[config.mk]
export PLATFORM = asap7
export DESIGN_NAME = fx2bf_conv
export DESIGN_NICKNAME = d
export VERILOG_FILES = /design/src/rtl/fx2bf_conv.sv
export SDC_FILE = /design/constraint.sdc
export NUM_CORES = 1
export LEC_CHECK = 0
export BUFFER_PORTS_ARGS = -buffer_cell BUFx2_ASAP7_75t_R
export CORE_MARGIN = 3
export CORE_UTILIZATION = 50
export CORNER = WC
export CTS_CLUSTER_DIAMETER = 40
export CTS_CLUSTER_SIZE = 8
export DETAILED_ROUTE_END_ITERATION = 12
export PLACE_DENSITY = 0.75
export SETUP_SLACK_MARGIN = 20.0
export SYNTH_ARGS = -nofsm -noshare
export SYNTH_HDL_FRONTEND = slang
export SYNTH_SLANG_ARGS = --single-unit
[constraint.sdc]
# times in ps, capacitances in fF
create_clock -name clk -period 469 [get_ports clk]
set_input_delay 23.45 -clock clk [delete_from_list [all_inputs] [get_ports clk]]
set_output_delay 23.45 -clock clk [all_outputs]
set_load 0.5 [all_outputs]
[src/rtl/fx2bf_conv.sv]
// fx2bf_conv
//   Signed fixed-point (Q INT_W.FRC_W) to bfloat-style float converter.
//   A word is accepted over a valid/ready handshake, normalised one bit per
//   cycle, rounded to nearest-even and held as sign/exponent/fraction with
//   zero and inexact flags until the consumer takes it. One conversion is in
//   flight at a time.
//
// Ports
//   clk          in   1      clock, rising edge
//   rst          in   1      asynchronous reset, active-high
//   in_valid_i   in   1      fix_i valid
//   in_ready_o   out  1      converter can accept (IDLE only)
//   fix_i        in   N      two's-complement input, value = fix_i / 2^FRC_W
//   out_valid_o  out  1      result valid, held until out_ready_i
//   out_ready_i  in   1      downstream accepts result
//   sgn_o        out  1      result sign
//   exp_o        out  EXP_W  biased exponent
//   fract_o      out  MAN_W  rounded stored fraction (hidden 1 dropped)
//   zero_o       out  1      input was exactly zero
//   inexact_o    out  1      rounding discarded nonzero bits
module fx2bf_conv #(
  parameter int INT_W = 8,
  parameter int FRC_W = 8,
  parameter int EXP_W = 8,
  parameter int MAN_W = 7,
  parameter int BIAS  = 127
) (
  input  logic                     clk,
  input  logic                     rst,
  input  logic                     in_valid_i,
  output logic                     in_ready_o,
  input  logic [INT_W+FRC_W-1:0]   fix_i,
  output logic                     out_valid_o,
  input  logic                     out_ready_i,
  output logic                     sgn_o,
  output logic [EXP_W-1:0]         exp_o,
  output logic [MAN_W-1:0]         fract_o,
  output logic                     zero_o,
  output logic                     inexact_o
);

  localparam int N     = INT_W + FRC_W;
  localparam int PW    = $clog2(N);
  localparam int GRD_W = N - 1 - MAN_W;  // bits below the stored fraction

  // Legal parameter space has no denormal or overflow path.
  if (N < MAN_W + 1) begin : g_chk_n
    $error("fx2bf_conv: INT_W+FRC_W must be at least MAN_W+1");
  end
  if (BIAS - FRC_W < 1) begin : g_chk_lo
    $error("fx2bf_conv: BIAS-FRC_W must be at least 1");
  end
  if (BIAS + INT_W > (1 << EXP_W) - 2) begin : g_chk_hi
    $error("fx2bf_conv: BIAS+INT_W exceeds largest normal exponent");
  end

  typedef enum logic [1:0] {IDLE, NORM, ROUND, HOLD} state_t;

  state_t               state_q, state_d;
  logic [N-1:0]         mag_q;
  logic [PW-1:0]        pos_q;
  logic                 sgn_q;

  logic                 sgn_in;
  logic [N-1:0]         mag_in;
  logic [MAN_W-1:0]     mant;
  logic                 guard;
  logic                 sticky;
  logic [EXP_W-1:0]     exp_pre;
  logic [EXP_W+MAN_W:0] rnd_res;

  // Round-to-nearest-even; returns {inexact, exponent, fraction}. A carry out
  // of an all-ones mantissa renormalises by bumping the exponent.
  function automatic logic [EXP_W+MAN_W:0] round_ne(
    input logic [MAN_W-1:0] m,
    input logic             g,
    input logic             s,
    input logic [EXP_W-1:0] e
  );
    logic             up;
    logic [EXP_W-1:0] eo;
    logic [MAN_W-1:0] fo;
    up = g & (s | m[0]);
    if (up && (&m)) begin
      fo = '0;
      eo = e + EXP_W'(1);
    end else begin
      fo = m + MAN_W'(up);
      eo = e;
    end
    return {g | s, eo, fo};
  endfunction

  // Magnitude as N-bit unsigned; the most-negative input maps to 2^(N-1).
  assign sgn_in = fix_i[N-1];
  assign mag_in = sgn_in ? (~fix_i + N'(1)) : fix_i;

  assign mant    = mag_q[N-2 -: MAN_W];
  assign exp_pre = EXP_W'(pos_q) + EXP_W'(BIAS - FRC_W);
  assign rnd_res = round_ne(mant, guard, sticky, exp_pre);

  if (GRD_W == 0) begin : g_gs_none
    assign guard  = 1'b0;
    assign sticky = 1'b0;
  end else if (GRD_W == 1) begin : g_gs_guard
    assign guard  = mag_q[0];
    assign sticky = 1'b0;
  end else begin : g_gs_full
    assign guard  = mag_q[GRD_W-1];
    assign sticky = |mag_q[GRD_W-2:0];
  end

  assign in_ready_o = (state_q == IDLE);

  always_ff @(posedge clk or posedge rst) begin
    if (rst) state_q <= IDLE;
    else     state_q <= state_d;
  end

  always_comb begin
    state_d = state_q;
    case (state_q)
      IDLE:    if (in_valid_i) state_d = (mag_in == '0) ? HOLD : NORM;
      NORM:    if (mag_q[N-1]) state_d = ROUND;
      ROUND:   state_d = HOLD;
      HOLD:    if (out_ready_i) state_d = IDLE;
      default: state_d = IDLE;
    endcase
  end

  always_ff @(posedge clk or posedge rst) begin
    if (rst) begin
      mag_q       <= '0;
      pos_q       <= '0;
      sgn_q       <= 1'b0;
      out_valid_o <= 1'b0;
      sgn_o       <= 1'b0;
      exp_o       <= '0;
      fract_o     <= '0;
      zero_o      <= 1'b0;
      inexact_o   <= 1'b0;
    end else begin
      case (state_q)
        IDLE: if (in_valid_i) begin
          mag_q <= mag_in;
          pos_q <= PW'(N - 1);
          sgn_q <= sgn_in;
          // Exact zero bypasses normalisation straight to the result.
          if (mag_in == '0) begin
            out_valid_o <= 1'b1;
            sgn_o       <= 1'b0;
            exp_o       <= '0;
            fract_o     <= '0;
            zero_o      <= 1'b1;
            inexact_o   <= 1'b0;
          end
        end
        NORM: if (!mag_q[N-1]) begin
          mag_q <= mag_q << 1;
          pos_q <= pos_q - PW'(1);
        end
        ROUND: begin
          out_valid_o <= 1'b1;
          sgn_o       <= sgn_q;
          {inexact_o, exp_o, fract_o} <= rnd_res;
          zero_o      <= 1'b0;
        end
        HOLD: if (out_ready_i) out_valid_o <= 1'b0;
        default: ;
      endcase
    end
  end

endmodule

== Word-level counts from Yosys, hierarchy flattened ==
Cells that the tools add are included.

* Add/sub/neg operators: 5
* Eq/ne operators: 8
* Multiplexer cells: 29
* Bitwise logic cells: 4
* Reductions and logical operators: 14

{| class="wikitable"
|+ Operators with widths
! kind !! count
|-
| 16-bit 2-to-1 mux || 3
|-
| 16-bit case mux with 2 select lines || 1
|-
| 8-bit 2-to-1 mux || 3
|-
| 7-bit 2-to-1 mux || 3
|-
| 16-bit by 1-bit adder with 16-bit output, second input constant || 1
|-
| 16-bit logical NOT || 1
|-
| 16-bit inverter || 1
|-
| 8-bit case mux with 2 select lines || 1
|-
| 7-bit case mux with 2 select lines || 1
|-
| 3-bit AND reduction || 3
|-
| 4-bit by 7-bit adder with 8-bit output, second input constant || 1
|-
| 8-bit by 1-bit adder with 8-bit output, second input constant || 1
|-
| 2-bit 2-to-1 mux || 4
|-
| 4-bit 2-to-1 mux || 2
|-
| 2-bit != test, second input constant || 4
|-
| 2-bit case mux with 4 select lines || 1
|-
| 4-bit case mux with 2 select lines || 1
|-
| 7-bit by 1-bit adder with 7-bit output || 1
|-
| 7-bit AND reduction || 1
|-
| 7-bit OR reduction || 1
|-
| 1-bit case mux with 2 select lines || 3
|-
| 1-bit 2-to-1 mux || 5
|-
| 2-bit equality test, second input constant || 2
|-
| 2-bit AND reduction || 2
|-
| 11 further kinds || 13
|}

* Flip-flop bits (word level): 42

== Depth between registers and ports, before layout ==
Gate-level depths: netlist of the first run.

* Word-level depth: 7
* Mapped depth: 8
* Gate-level depth less buffers: 6

== Least setup slack after synthesis of the first run ==
Ideal clock, no wire load.

* Kind: flip-flop to flip-flop
* Start: reg mag_q[9]
* End: reg exp_o[3]
* Library setup time: 38.8 ps
* Arrival: 431.6 ps
* Path slack: -1.4 ps
* Cell stages (with the launch flop): 7
* Path buffers: 0
* Period minus slack after synthesis: 470.4 ps
* Cells stage by stage: DFFASRHQNx1 -> OR5x1 -> OR4x1 -> AND2x2 -> XNOR2x2 -> OA22x2 -> OAI21x1

* Cells in the longest elaborated chain, start to end: 4

{| class="wikitable"
|+ Ends and longest elaborated chain
! item !! line !! RTL
|-
| from (decl) || 60 || <nowiki>logic [N-1:0] mag_q;</nowiki>
|-
| from (signal assigned) || 145 || <nowiki>mag_q <= mag_in;</nowiki>
|-
| from (signal assigned) || 159 || <nowiki>mag_q <= mag_q << 1;</nowiki>
|-
| 7-bit AND reduction || 84 || <nowiki>if (up && (&m)) begin</nowiki>
|-
| 1-bit logical AND || 84 ||
|-
| 8-bit 2-to-1 mux || 84 ||
|-
| 8-bit case mux with 2 select lines || 143 || <nowiki>case (state_q)</nowiki>
|-
| to (signal assigned) || 165 || <nowiki>{inexact_o, exp_o, fract_o} <= rnd_res;</nowiki>
|-
| to (decl) || 36 || <nowiki>output logic [EXP_W-1:0] exp_o,</nowiki>
|}

Every way passes these cells.
A chain may end at the register's enable or synchronous reset.

== Worst setup path in the final report of the first run ==
* Start: reg mag_q[11]
* End: reg exp_o[3]

Same word-level chain as after synthesis.

==> qor.txt, run 1 <==
largest net degree at the start of global routing: 41
Top-Level Pins: 40
Net Switching: 0.178 mW
final setup skew: 8.81 ps
fin. max-slew vios: 0
Hold Worst Slack: 2.92 ps
register area share after synthesis: 39.9%
Die Area: 217 um2
1st-iter DRT viols: 31
Die Width: 14.7 um
first-pass GRT wire length: 1190 um
crit path cell chain: OR5x1 > OR4x1 > AND2x2 > XNOR2x2 > OA22x2 > OAI21x1
crit-path max FO: 5
M2 wire length: 286 um
FF+latch count, synth: 40
Clk pwr share: 9.2%
latest clock arrival within the worst-skew pair: 80 ps
slowest cell delay on critical path: 102 ps
Crit path max-delay family: simple AND/OR/NAND/NOR gates
combinational share of power: 54.1%
PortBufs: 39
crit start category: flip-flop
data required time of the worst path: 518 ps
CORE AREA: 72.8 um2
HP Class: input pin to async pin
Slew @ Worst Pin: 266 ps
Synth Cell Area: 38.0 um2
diode count: 0
final wirelength: 743 um
sequential share of power: 36.7%
global route overflow: 0
drt first pass iters: 4
vias in the first global route: 2,447
Slew HR: 16.9%
WL M3: 335 um
main flop type after synthesis: DFFASRHQNx1
VDD IR max: 2600 uV
worst path bufs/invs: 0
Post-Syn Area per Cell: 0.144 um2
# rows: 31
Arrival @ worst endpoint: 482 ps
Clock Root Buffer: BUFx2
final hold vios: 0
Ys Warns: 1
crit share post-route: 92.3%
RSZ-0062 raised after global routing: no
status: finished, final reports clean
final setup margin: 36.1 ps
Die Span Y: 14.7 um
detailed placer's ending HPWL: 588 um
switch share: 39.1%
total CTS buffers: 5
H-tree depth: 2
share of layout cells above drive strength 1: 39.8%
top cells by area, synth: DFFASRHQNx1, OAI21x1, OA22x2
TritonCTS Sinks: 40
clk slew on worst S/H paths: 56 ps
total power: 0.454 mW
leak pwr: 420 nW
CTS tree: done
vias per inst: 6.26
Distinct cells, synth: 36
DR vias: 2,653
GPL Wtd Cong: 0.535
dominant cell type by area after synthesis: DFFASRHQNx1
ys async rst share: 100%
Avg WL per Cell: 1.75 um
Overall Global Routing Usage: 4.18%
M4 Routed Length: 100 um
# DRC: 0
crit end category: flip-flop
pre-CTS setup slack: 33.1 ps
Yosys top cell area share: 39.9%
area grow syn2layout: 20.3%
Max clock buf depth: 2
Post-Syn Instances: 264
Critical Setup Path Class: flip-flop to flip-flop
antenna viol nets, final: 0
final setup TNS: 0 ps
Max Cap Violations: 0
min Tclk post-route: 433 ps
CP max stage cell: DFFASRHQNx1
Nets: 381
Initial Util: 52.3%
Int Power: 0.276 mW
Final Setup Violations: 0
PwrDens: 9930 nW/um2
f_max: 2310 MHz
[worst reg2reg max path, delay by kind of cell (launching register included)]
family,cells,stage delay [ps]
DFF,1,102
AOI/OAI and AO/OA,2,54
and+or+nand+nor,3,205
xor gates and xnor gates,1,40
[logic make-up after synthesis]
kind of cell           count (synthesis)  synth area share [%]
AO/OA/AOI/OAI                         91                  28.5
XOR/XNOR                              20                  8.47
AND/OR/NAND/NOR                       64                  15.4
buffers and inverters                 48                  7.67
other                                  1                 0.115
flip-flops                            40                  39.9
[what timing repair did]
action | in CTS | in global routing
hold buffers | 8 | 2
hold endpoints to repair | 6 | 2
setup endpoints to repair | 0 | 2
setup buffers | 0 | 2
resized for setup | 0 | 0
[worst paths after layout]
| check | startpoint | endpoint | slack (ps) | cells after the start |
|---|---|---|---|---|
| setup / recovery | mag_q[11]$_DFFE_PP0P_ | exp_o[3]$_DFFE_PP0P_ | 36 | 6 |
| min in group clk | fix_i[2] | mag_q[2]$_DFFE_PP0P_ | 5 | 3 |
| max in group asynchronous | rst | mag_q[6]$_DFFE_PP0P_ | 402 | 2 |
| hold reg to reg | exp_o[0]$_DFFE_PP0P_ | exp_o[0]$_DFFE_PP0P_ | 85 | 1 |
| setup reg to reg | mag_q[11]$_DFFE_PP0P_ | exp_o[3]$_DFFE_PP0P_ | 36 | 6 |
| hold / removal | rst | exp_o[0]$_DFFE_PP0P_ | 3 | 2 |
[routing by layer]
metal  global-route usage (%)  vias to the layer above  part of all wire (%)
M1                          -                     1063                     -
M2                       8.82                     1448                    38
M3                       7.84                      125                    45
M4                       2.61                       17                    13
M5                       1.19                        0                   2.6
M6                          0                        0                     0
M7                          0                        -                     0
[registers in the layout, indices dropped and copies added (netlist names)]
register	flops
zero_o	1
state_q	2
out_valid_o	1
pos_q	4
inexact_o	1
sgn_q	1
exp_o	6
sgn_o	1
mag_q	16
fract_o	7
[Yosys cell counts (3+ instances only)]
cell type    number
OR4x1             3
OA21x2           14
BUFx2            11
AO21x1           17
NAND2x1          17
NOR2x1            6
OR2x2             3
XOR2x2            7
AND3x1            7
OAI21x1          24
OR3x1            13
AOI21x1           4
AND2x2            6
AND4x1            3
INVx1            30
OAI22x1           9
DFFASRHQNx1      40
XNOR2x2          12
BUFx3             3
OA22x2           16
[power groups by stage]
stage | registers (mW) | clock network [mW] | logic, mW
2_1_floorplan | 0.166 | 0 | 0.202
4_1_cts | 0.167 | 0.0422 | 0.247
3_3_place_gp | 0.169 | 0 | 0.240
3_5_place_dp | 0.170 | 0 | 0.243
6_report | 0.167 | 0.0417 | 0.246
5_1_grt | 0.170 | 0.0447 | 0.261
[cells in the final DEF, fill, tap and decap left out, drive strengths merged]
cell type | Yosys | routed
OA21 | 14 | 14
OR2 | 4 | 4
AO31 | 1 | 1
AOI21 | 4 | 4
OAI22 | 9 | 9
AND2 | 6 | 6
TIEHI | 1 | 40
OA211 | 1 | 1
DFFASRHQN | 40 | 40
AO32 | 2 | 2
XOR2 | 7 | 7
INV | 31 | 31
AND3 | 8 | 8
NOR2 | 6 | 6
OA22 | 16 | 16
AND4 | 4 | 4
NAND2 | 17 | 17
OR3 | 13 | 13
AOI22 | 1 | 1
BUF | 17 | 76
OAI21 | 24 | 24
OR4 | 5 | 5
OR5 | 1 | 1
AO21 | 17 | 17
XNOR2 | 13 | 13
AO221 | 2 | 2
[stage by stage]
stage	instance area [um2]	instances	utilization [%]
4_1_cts	45.4	420	62.5
2_1_floorplan	39.8	303	-
5_1_grt	45.8	424	62.9
3_3_place_gp	44.2	404	60.7
3_5_place_dp	44.2	404	60.7
6_report	45.8	424	62.9
[area by class of cell]
class	count	area, um2
flip-flops and latches	40	15.2
inverters	31	1.39
multi-input cells	175	20.0
tie cells	40	1.75
well taps	62	1.81
fillers	427	27.0
clock buffers	8	0.685
repair buffers	68	4.99
No activity file was read; power rests on OpenSTA's default activity.
==> inputs of run 2 (changes only) <==
- CORE_UTILIZATION: 50 -> 40
- PLACE_DENSITY: 0.75 -> unset
==> run 2 against run 1 <==
  * Clock power is 29% higher
  * Non-clock buffer count is 4 higher
  * Count of clock-buffer cells in the layout did not move
  * Sequential power hardly changed
  * Design area increased by 1.8%
  * Critical path type unchanged
==> qor.txt, run 2 (synthesis gave the netlist of run 1 again) <==
Final Setup Violations: 0
DR vias: 2,693
Non-Filler Instances: 436
crit start category: flip-flop
CORE AREA: 91.9 um2
Placed Cells: 413
GPL Wtd Cong: 0.523
total CTS buffers: 5
# fillers: 497
slowest cell delay on critical path: 104 ps
Crit path max-delay family: simple AND/OR/NAND/NOR gates
HP Class: input pin to flip-flop
PortBufs: 39
final setup skew: 8.54 ps
crit share post-route: 91.8%
min Tclk post-route: 431 ps
Max Cap Violations: 0
Slew HR: 31.8%
Avg WL per Cell: 1.77 um
worst path bufs/invs: 1
crit-path max FO: 4
diode count: 0
final setup margin: 38.3 ps
H-tree depth: 2
PwrDens: 10,000 nW/um2
final setup TNS: 0 ps
final hold vios: 0
# DRC: 0
global route overflow: 0
CP max stage cell: DFFASRHQNx1
vias per inst: 6.18
Clock Root Buffer: BUFx2
Slew @ Worst Pin: 218 ps
most frequent cells in the layout: BUFx2, DFFASRHQNx1, TIEHIx1, INVx1, OAI21x1
Nets: 385
crit end category: flip-flop
drt first pass iters: 2
largest net degree at the start of global routing: 33
Hold Worst Slack: 3.81 ps
Max clock buf depth: 2
Top-Level Pins: 40
# rows: 35
leak pwr: 431 nW
f_max: 2320 MHz
VDD IR max: 3380 uV
latest clock arrival within the worst-skew pair: 80 ps
max reg flops: 16
area grow syn2layout: 22.4%
vias in the first global route: 2,476
R2R setup slack: 38 ps
final wirelength: 773 um
commonest non-fill, non-tap cell in the layout: BUFx2
1st-iter DRT viols: 68
Multi-input gate area: 20.0 um2
Overall Global Routing Usage: 3.75%
share of layout cells above drive strength 1: 40.4%
most flop-heavy register: mag_q
crit path cell chain: OR5x1 > OR4x1 > BUFx2 > XOR2x2 > OA22x2 > OAI21x1
Arrival @ worst endpoint: 481 ps
register area: 15.2 um2
antenna viol nets, final: 0
pre-CTS setup slack: 33.8 ps
TritonCTS Sinks: 40
Die Span Y: 15.8 um
top flop regs: mag_q x16, fract_o x7, exp_o x6
status: finished, final reports clean
Initial Util: 41.4%
CTS tree: done
Critical Setup Path Class: flip-flop to flip-flop
clk slew on worst S/H paths: 59 ps
data required time of the worst path: 519 ps
fin. max-slew vios: 0
detailed placer's ending HPWL: 610 um
Die Area: 248 um2
RSZ-0062 raised after global routing: no
Die Width: 15.8 um
first-pass GRT wire length: 1220 um
==> run 2: what timing repair did <==
item	in CTS	in global routing
setup endpoints to repair	0	5
endpoints found under the hold margin	40	1
setup buffers	0	3
gates resized for setup	0	0
hold buffers	11	1
==> run 2: power breakdown <==
| part | internal, mW | switching, mW |
|---|---|---|
| Sequential | 0.132 | 0.0351 |
| Combinational | 0.128 | 0.117 |
| Clock | 0.0281 | 0.0259 |
==> run 2: path summary, 6_finish.rpt <==
path | startpoint | to | cells after the start
min reg2reg | fract_o[2]$_DFFE_PP0P_ | fract_o[2]$_DFFE_PP0P_ | 1
min | fix_i[3] | mag_q[3]$_DFFE_PP0P_ | 3
max | mag_q[11]$_DFFE_PP0P_ | exp_o[0]$_DFFE_PP0P_ | 6
max in group asynchronous | rst | fract_o[3]$_DFFE_PP0P_ | 4
max reg2reg | mag_q[11]$_DFFE_PP0P_ | exp_o[0]$_DFFE_PP0P_ | 6
min in group asynchronous | rst | exp_o[6]$_DFFE_PP0P_ | 3
==> run 2: cell type report <==
cell class / count / area share (%)
Multi-Input combinational cell: 175 / 42.9
Sequential cell: 40 / 32.6
Timing Repair Buffer: 72 / 11.4
Tap cell: 70 / 4.38
Tie cell: 40 / 3.76
Inverter: 31 / 2.98
Clock buffer: 8 / 2.04
==> run 2: worst register-to-register path, delay by kind of cell (launching register included) <==
kind            cells  stage delay, ps
simple gates        2             157
buf+inv             1              45
compound gates      2              54
flops               1             104
xor+xnor            1              41
==> run 2: metal layers <==
layer | GRT usage (%) | vias to the layer above | share of wire (%) | routed length, um
M6 | 0 | 0 | 0 | 0
M1 | - | 1071 | - | -
M3 | 6.90 | 102 | 45 | 348
M2 | 8.40 | 1502 | 42 | 322
M4 | 1.82 | 18 | 10 | 77
M5 | 1.21 | 0 | 3.1 | 24
M7 | 0 | - | 0 | 0
==> run 2: per-stage QoR <==
stage,total power [mW],util [%],cell area [um2]
floorplan,0.369,-,39.8
global placement,0.410,48.4,44.5
detailed placement,0.413,48.4,44.5
CTS,0.468,50.3,46.2
global route,0.490,50.7,46.6
finish,0.467,50.7,46.6
==> inputs of run 3 (changes only) <==
- MAX_ROUTING_LAYER: unset -> M5
==> run 3 against run 2 <==
  * Register-to-register slack about the same
  * Combinational power decreased by 2%
  * First-iteration DRC count decreased by 19%
  * Hold slack got worse by 1.1 ps
  * Largest power group unchanged
  * Total power decreased by 3.1%
  * Highest routed layer unchanged
  * Via count decreased by 2.6%
  * Sequential cell count unchanged
  * Cell count decreased by 1.1%
  * Clock skew decreased by 0.17 ps
  * Worst setup slack got worse by 1.0 ps
  * Non-clock buffer count decreased by 5
  * Clock power decreased by 20%
==> qor.txt, run 3 (synthesis gave the netlist of run 1 again) <==
status: finished, final reports clean
final setup skew: 8.36 ps
Int Power: 0.275 mW
Clock Root Buffer: BUFx2
share of layout cells above drive strength 1: 39.6%
crit-path max FO: 14
M2 wire length: 324 um
Die Span Y: 15.8 um
total CTS buffers: 5
CORE AREA: 91.9 um2
antenna viol nets, final: 0
min Tclk post-route: 432 ps
Slew HR: 32.9%
Net Switching: 0.177 mW
diode count: 0
final setup TNS: 0 ps
latest clock arrival within the worst-skew pair: 81 ps
Final Setup Violations: 0
most frequent cells in the layout: BUFx2, DFFASRHQNx1, TIEHIx1, INVx1, OAI21x1
CTS resizes: 0
clk slew on worst S/H paths: 55 ps
Arrival @ worst endpoint: 510 ps
commonest non-fill, non-tap cell in the layout: BUFx2
leak pwr: 420 nW
combinational share of power: 53.2%
detailed placer's ending HPWL: 611 um
CTS tree: done
vias per inst: 6.09
FF-to-FF Start: state_q[1]$_DFFE_PP0P_
WHS Endpoint: mag_q[2]$_DFFE_PP0P_
H-tree depth: 2
GPL Wtd Cong: 0.569
HP Class: input pin to flip-flop
global route overflow: 0
most flop-heavy register: mag_q
Max clock buf depth: 2
Die Width: 15.8 um
final hold vios: 0
register area: 15.2 um2
largest net degree at the start of global routing: 33
1st-iter DRT viols: 55
drt first pass iters: 2
final wirelength: 755 um
f_max: 2320 MHz
Slew @ Worst Pin: 215 ps
max reg flops: 16
top flop regs: mag_q x16, fract_o x7, exp_o x6
# fillers: 509
Reg2Reg Depth: 5
Avg WL per Cell: 1.75 um
Initial Util: 41.4%
vias in the first global route: 2,482
PwrDens: 9840 nW/um2
switch share: 39.2%
WL M3: 331 um
Max Cap Violations: 0
hold path depth: 3
Nets: 380
Die Area: 248 um2
data required time of the worst path: 548 ps
fin. max-slew vios: 0
Multi-input gate area: 20.0 um2
DR vias: 2,623
crit end category: flip-flop
TritonCTS Sinks: 40
PortBufs: 39
RSZ-0062 raised after global routing: no
Critical Setup Path Class: flip-flop to flip-flop
sequential share of power: 37.2%
Hold Startpoint: fix_i[2]
# DRC: 0
Reg-to-Reg End: mag_q[1]$_DFFE_PP0P_
M4 Routed Length: 76 um
area grow syn2layout: 20.8%
VDD IR max: 2900 uV
Overall Global Routing Usage: 4.89%
crit start category: flip-flop
first-pass GRT wire length: 1240 um
R2R setup slack: 37 ps
total power: 0.452 mW
Clk pwr share: 9.6%
crit share post-route: 92.1%
# rows: 35
Top-Level Pins: 40
DR top layer: M5
## run 3: changes by cell type in the layout (fill, tap and decap cells not counted), sizes merged
cell	previous run	this run
BUF	80	74
INV	31	32
## run 3: how the worst max path moves through the flow
stage | startpoint | end | slack (ps) | cells after the start
global placement | fix_i[0] | exp_o[2]$_DFFE_PP0P_ | 36 | 7
CTS | state_q[1]$_DFFE_PP0P_ | mag_q[1]$_DFFE_PP0P_ | 37 | 5
detailed placement | fix_i[0] | exp_o[2]$_DFFE_PP0P_ | 35 | 7
global route | state_q[1]$_DFFE_PP0P_ | mag_q[11]$_DFFE_PP0P_ | 21 | 6
finish | state_q[1]$_DFFE_PP0P_ | mag_q[1]$_DFFE_PP0P_ | 37 | 5
floorplan | mag_q[7]$_DFFE_PP0P_ | exp_o[3]$_DFFE_PP0P_ | 3 | 7
## run 3: repair_timing
| action | 4_1_cts | 5_1_grt |
|---|---|---|
| hold endpoints to repair | 38 | 1 |
| hold buffers | 9 | 1 |
| setup buffers | 0 | 0 |
## run 3: area by class of cell
type / count / share of cell area (%)
Inverter: 31 / 3.01
Tap cell: 70 / 4.44
Timing Repair Buffer: 67 / 10.7
Tie cell: 40 / 3.81
Clock inverter: 1 / 0.159
Clock buffer: 7 / 1.40
Sequential cell: 40 / 33.0
Multi-Input combinational cell: 175 / 43.5
## run 3: stage by stage
step	setup slack [ps]	utilization, %	hold slack, ps	std cells	instance area [um2]
detailed placement	35.1	48.4	75.5	413	44.5
CTS	36.6	49.9	0.269	430	45.9
global route	21.1	50.0	0.885	431	45.9
floorplan	3.48	-	42.6	303	39.8
global placement	36.2	48.4	74.4	413	44.5
finish	37.3	50.0	2.71	431	45.9
## run 3: per-layer routing
metal | vias to the layer above | global-route usage (%)
M7 | - | -
M6 | 0 | -
M5 | 0 | 1.16
M4 | 19 | 1.68
M3 | 103 | 6.87
M2 | 1438 | 8.65
M1 | 1063 | -
## run 3: worst max-delay path: stages (launching register included)
cell,delay [ps]
DFFASRHQNx1,121
INVx1,53
OR3x1,82
BUFx3,66
OA211x2,71
AO21x1,34
## run 3: power groups by stage
stage	clock network, mW	registers, mW	logic (mW)
finish	0.0434	0.168	0.240
global route	0.0466	0.172	0.258
CTS	0.0447	0.169	0.244
detailed placement	0	0.171	0.242
global placement	0	0.170	0.240
floorplan	0	0.166	0.202
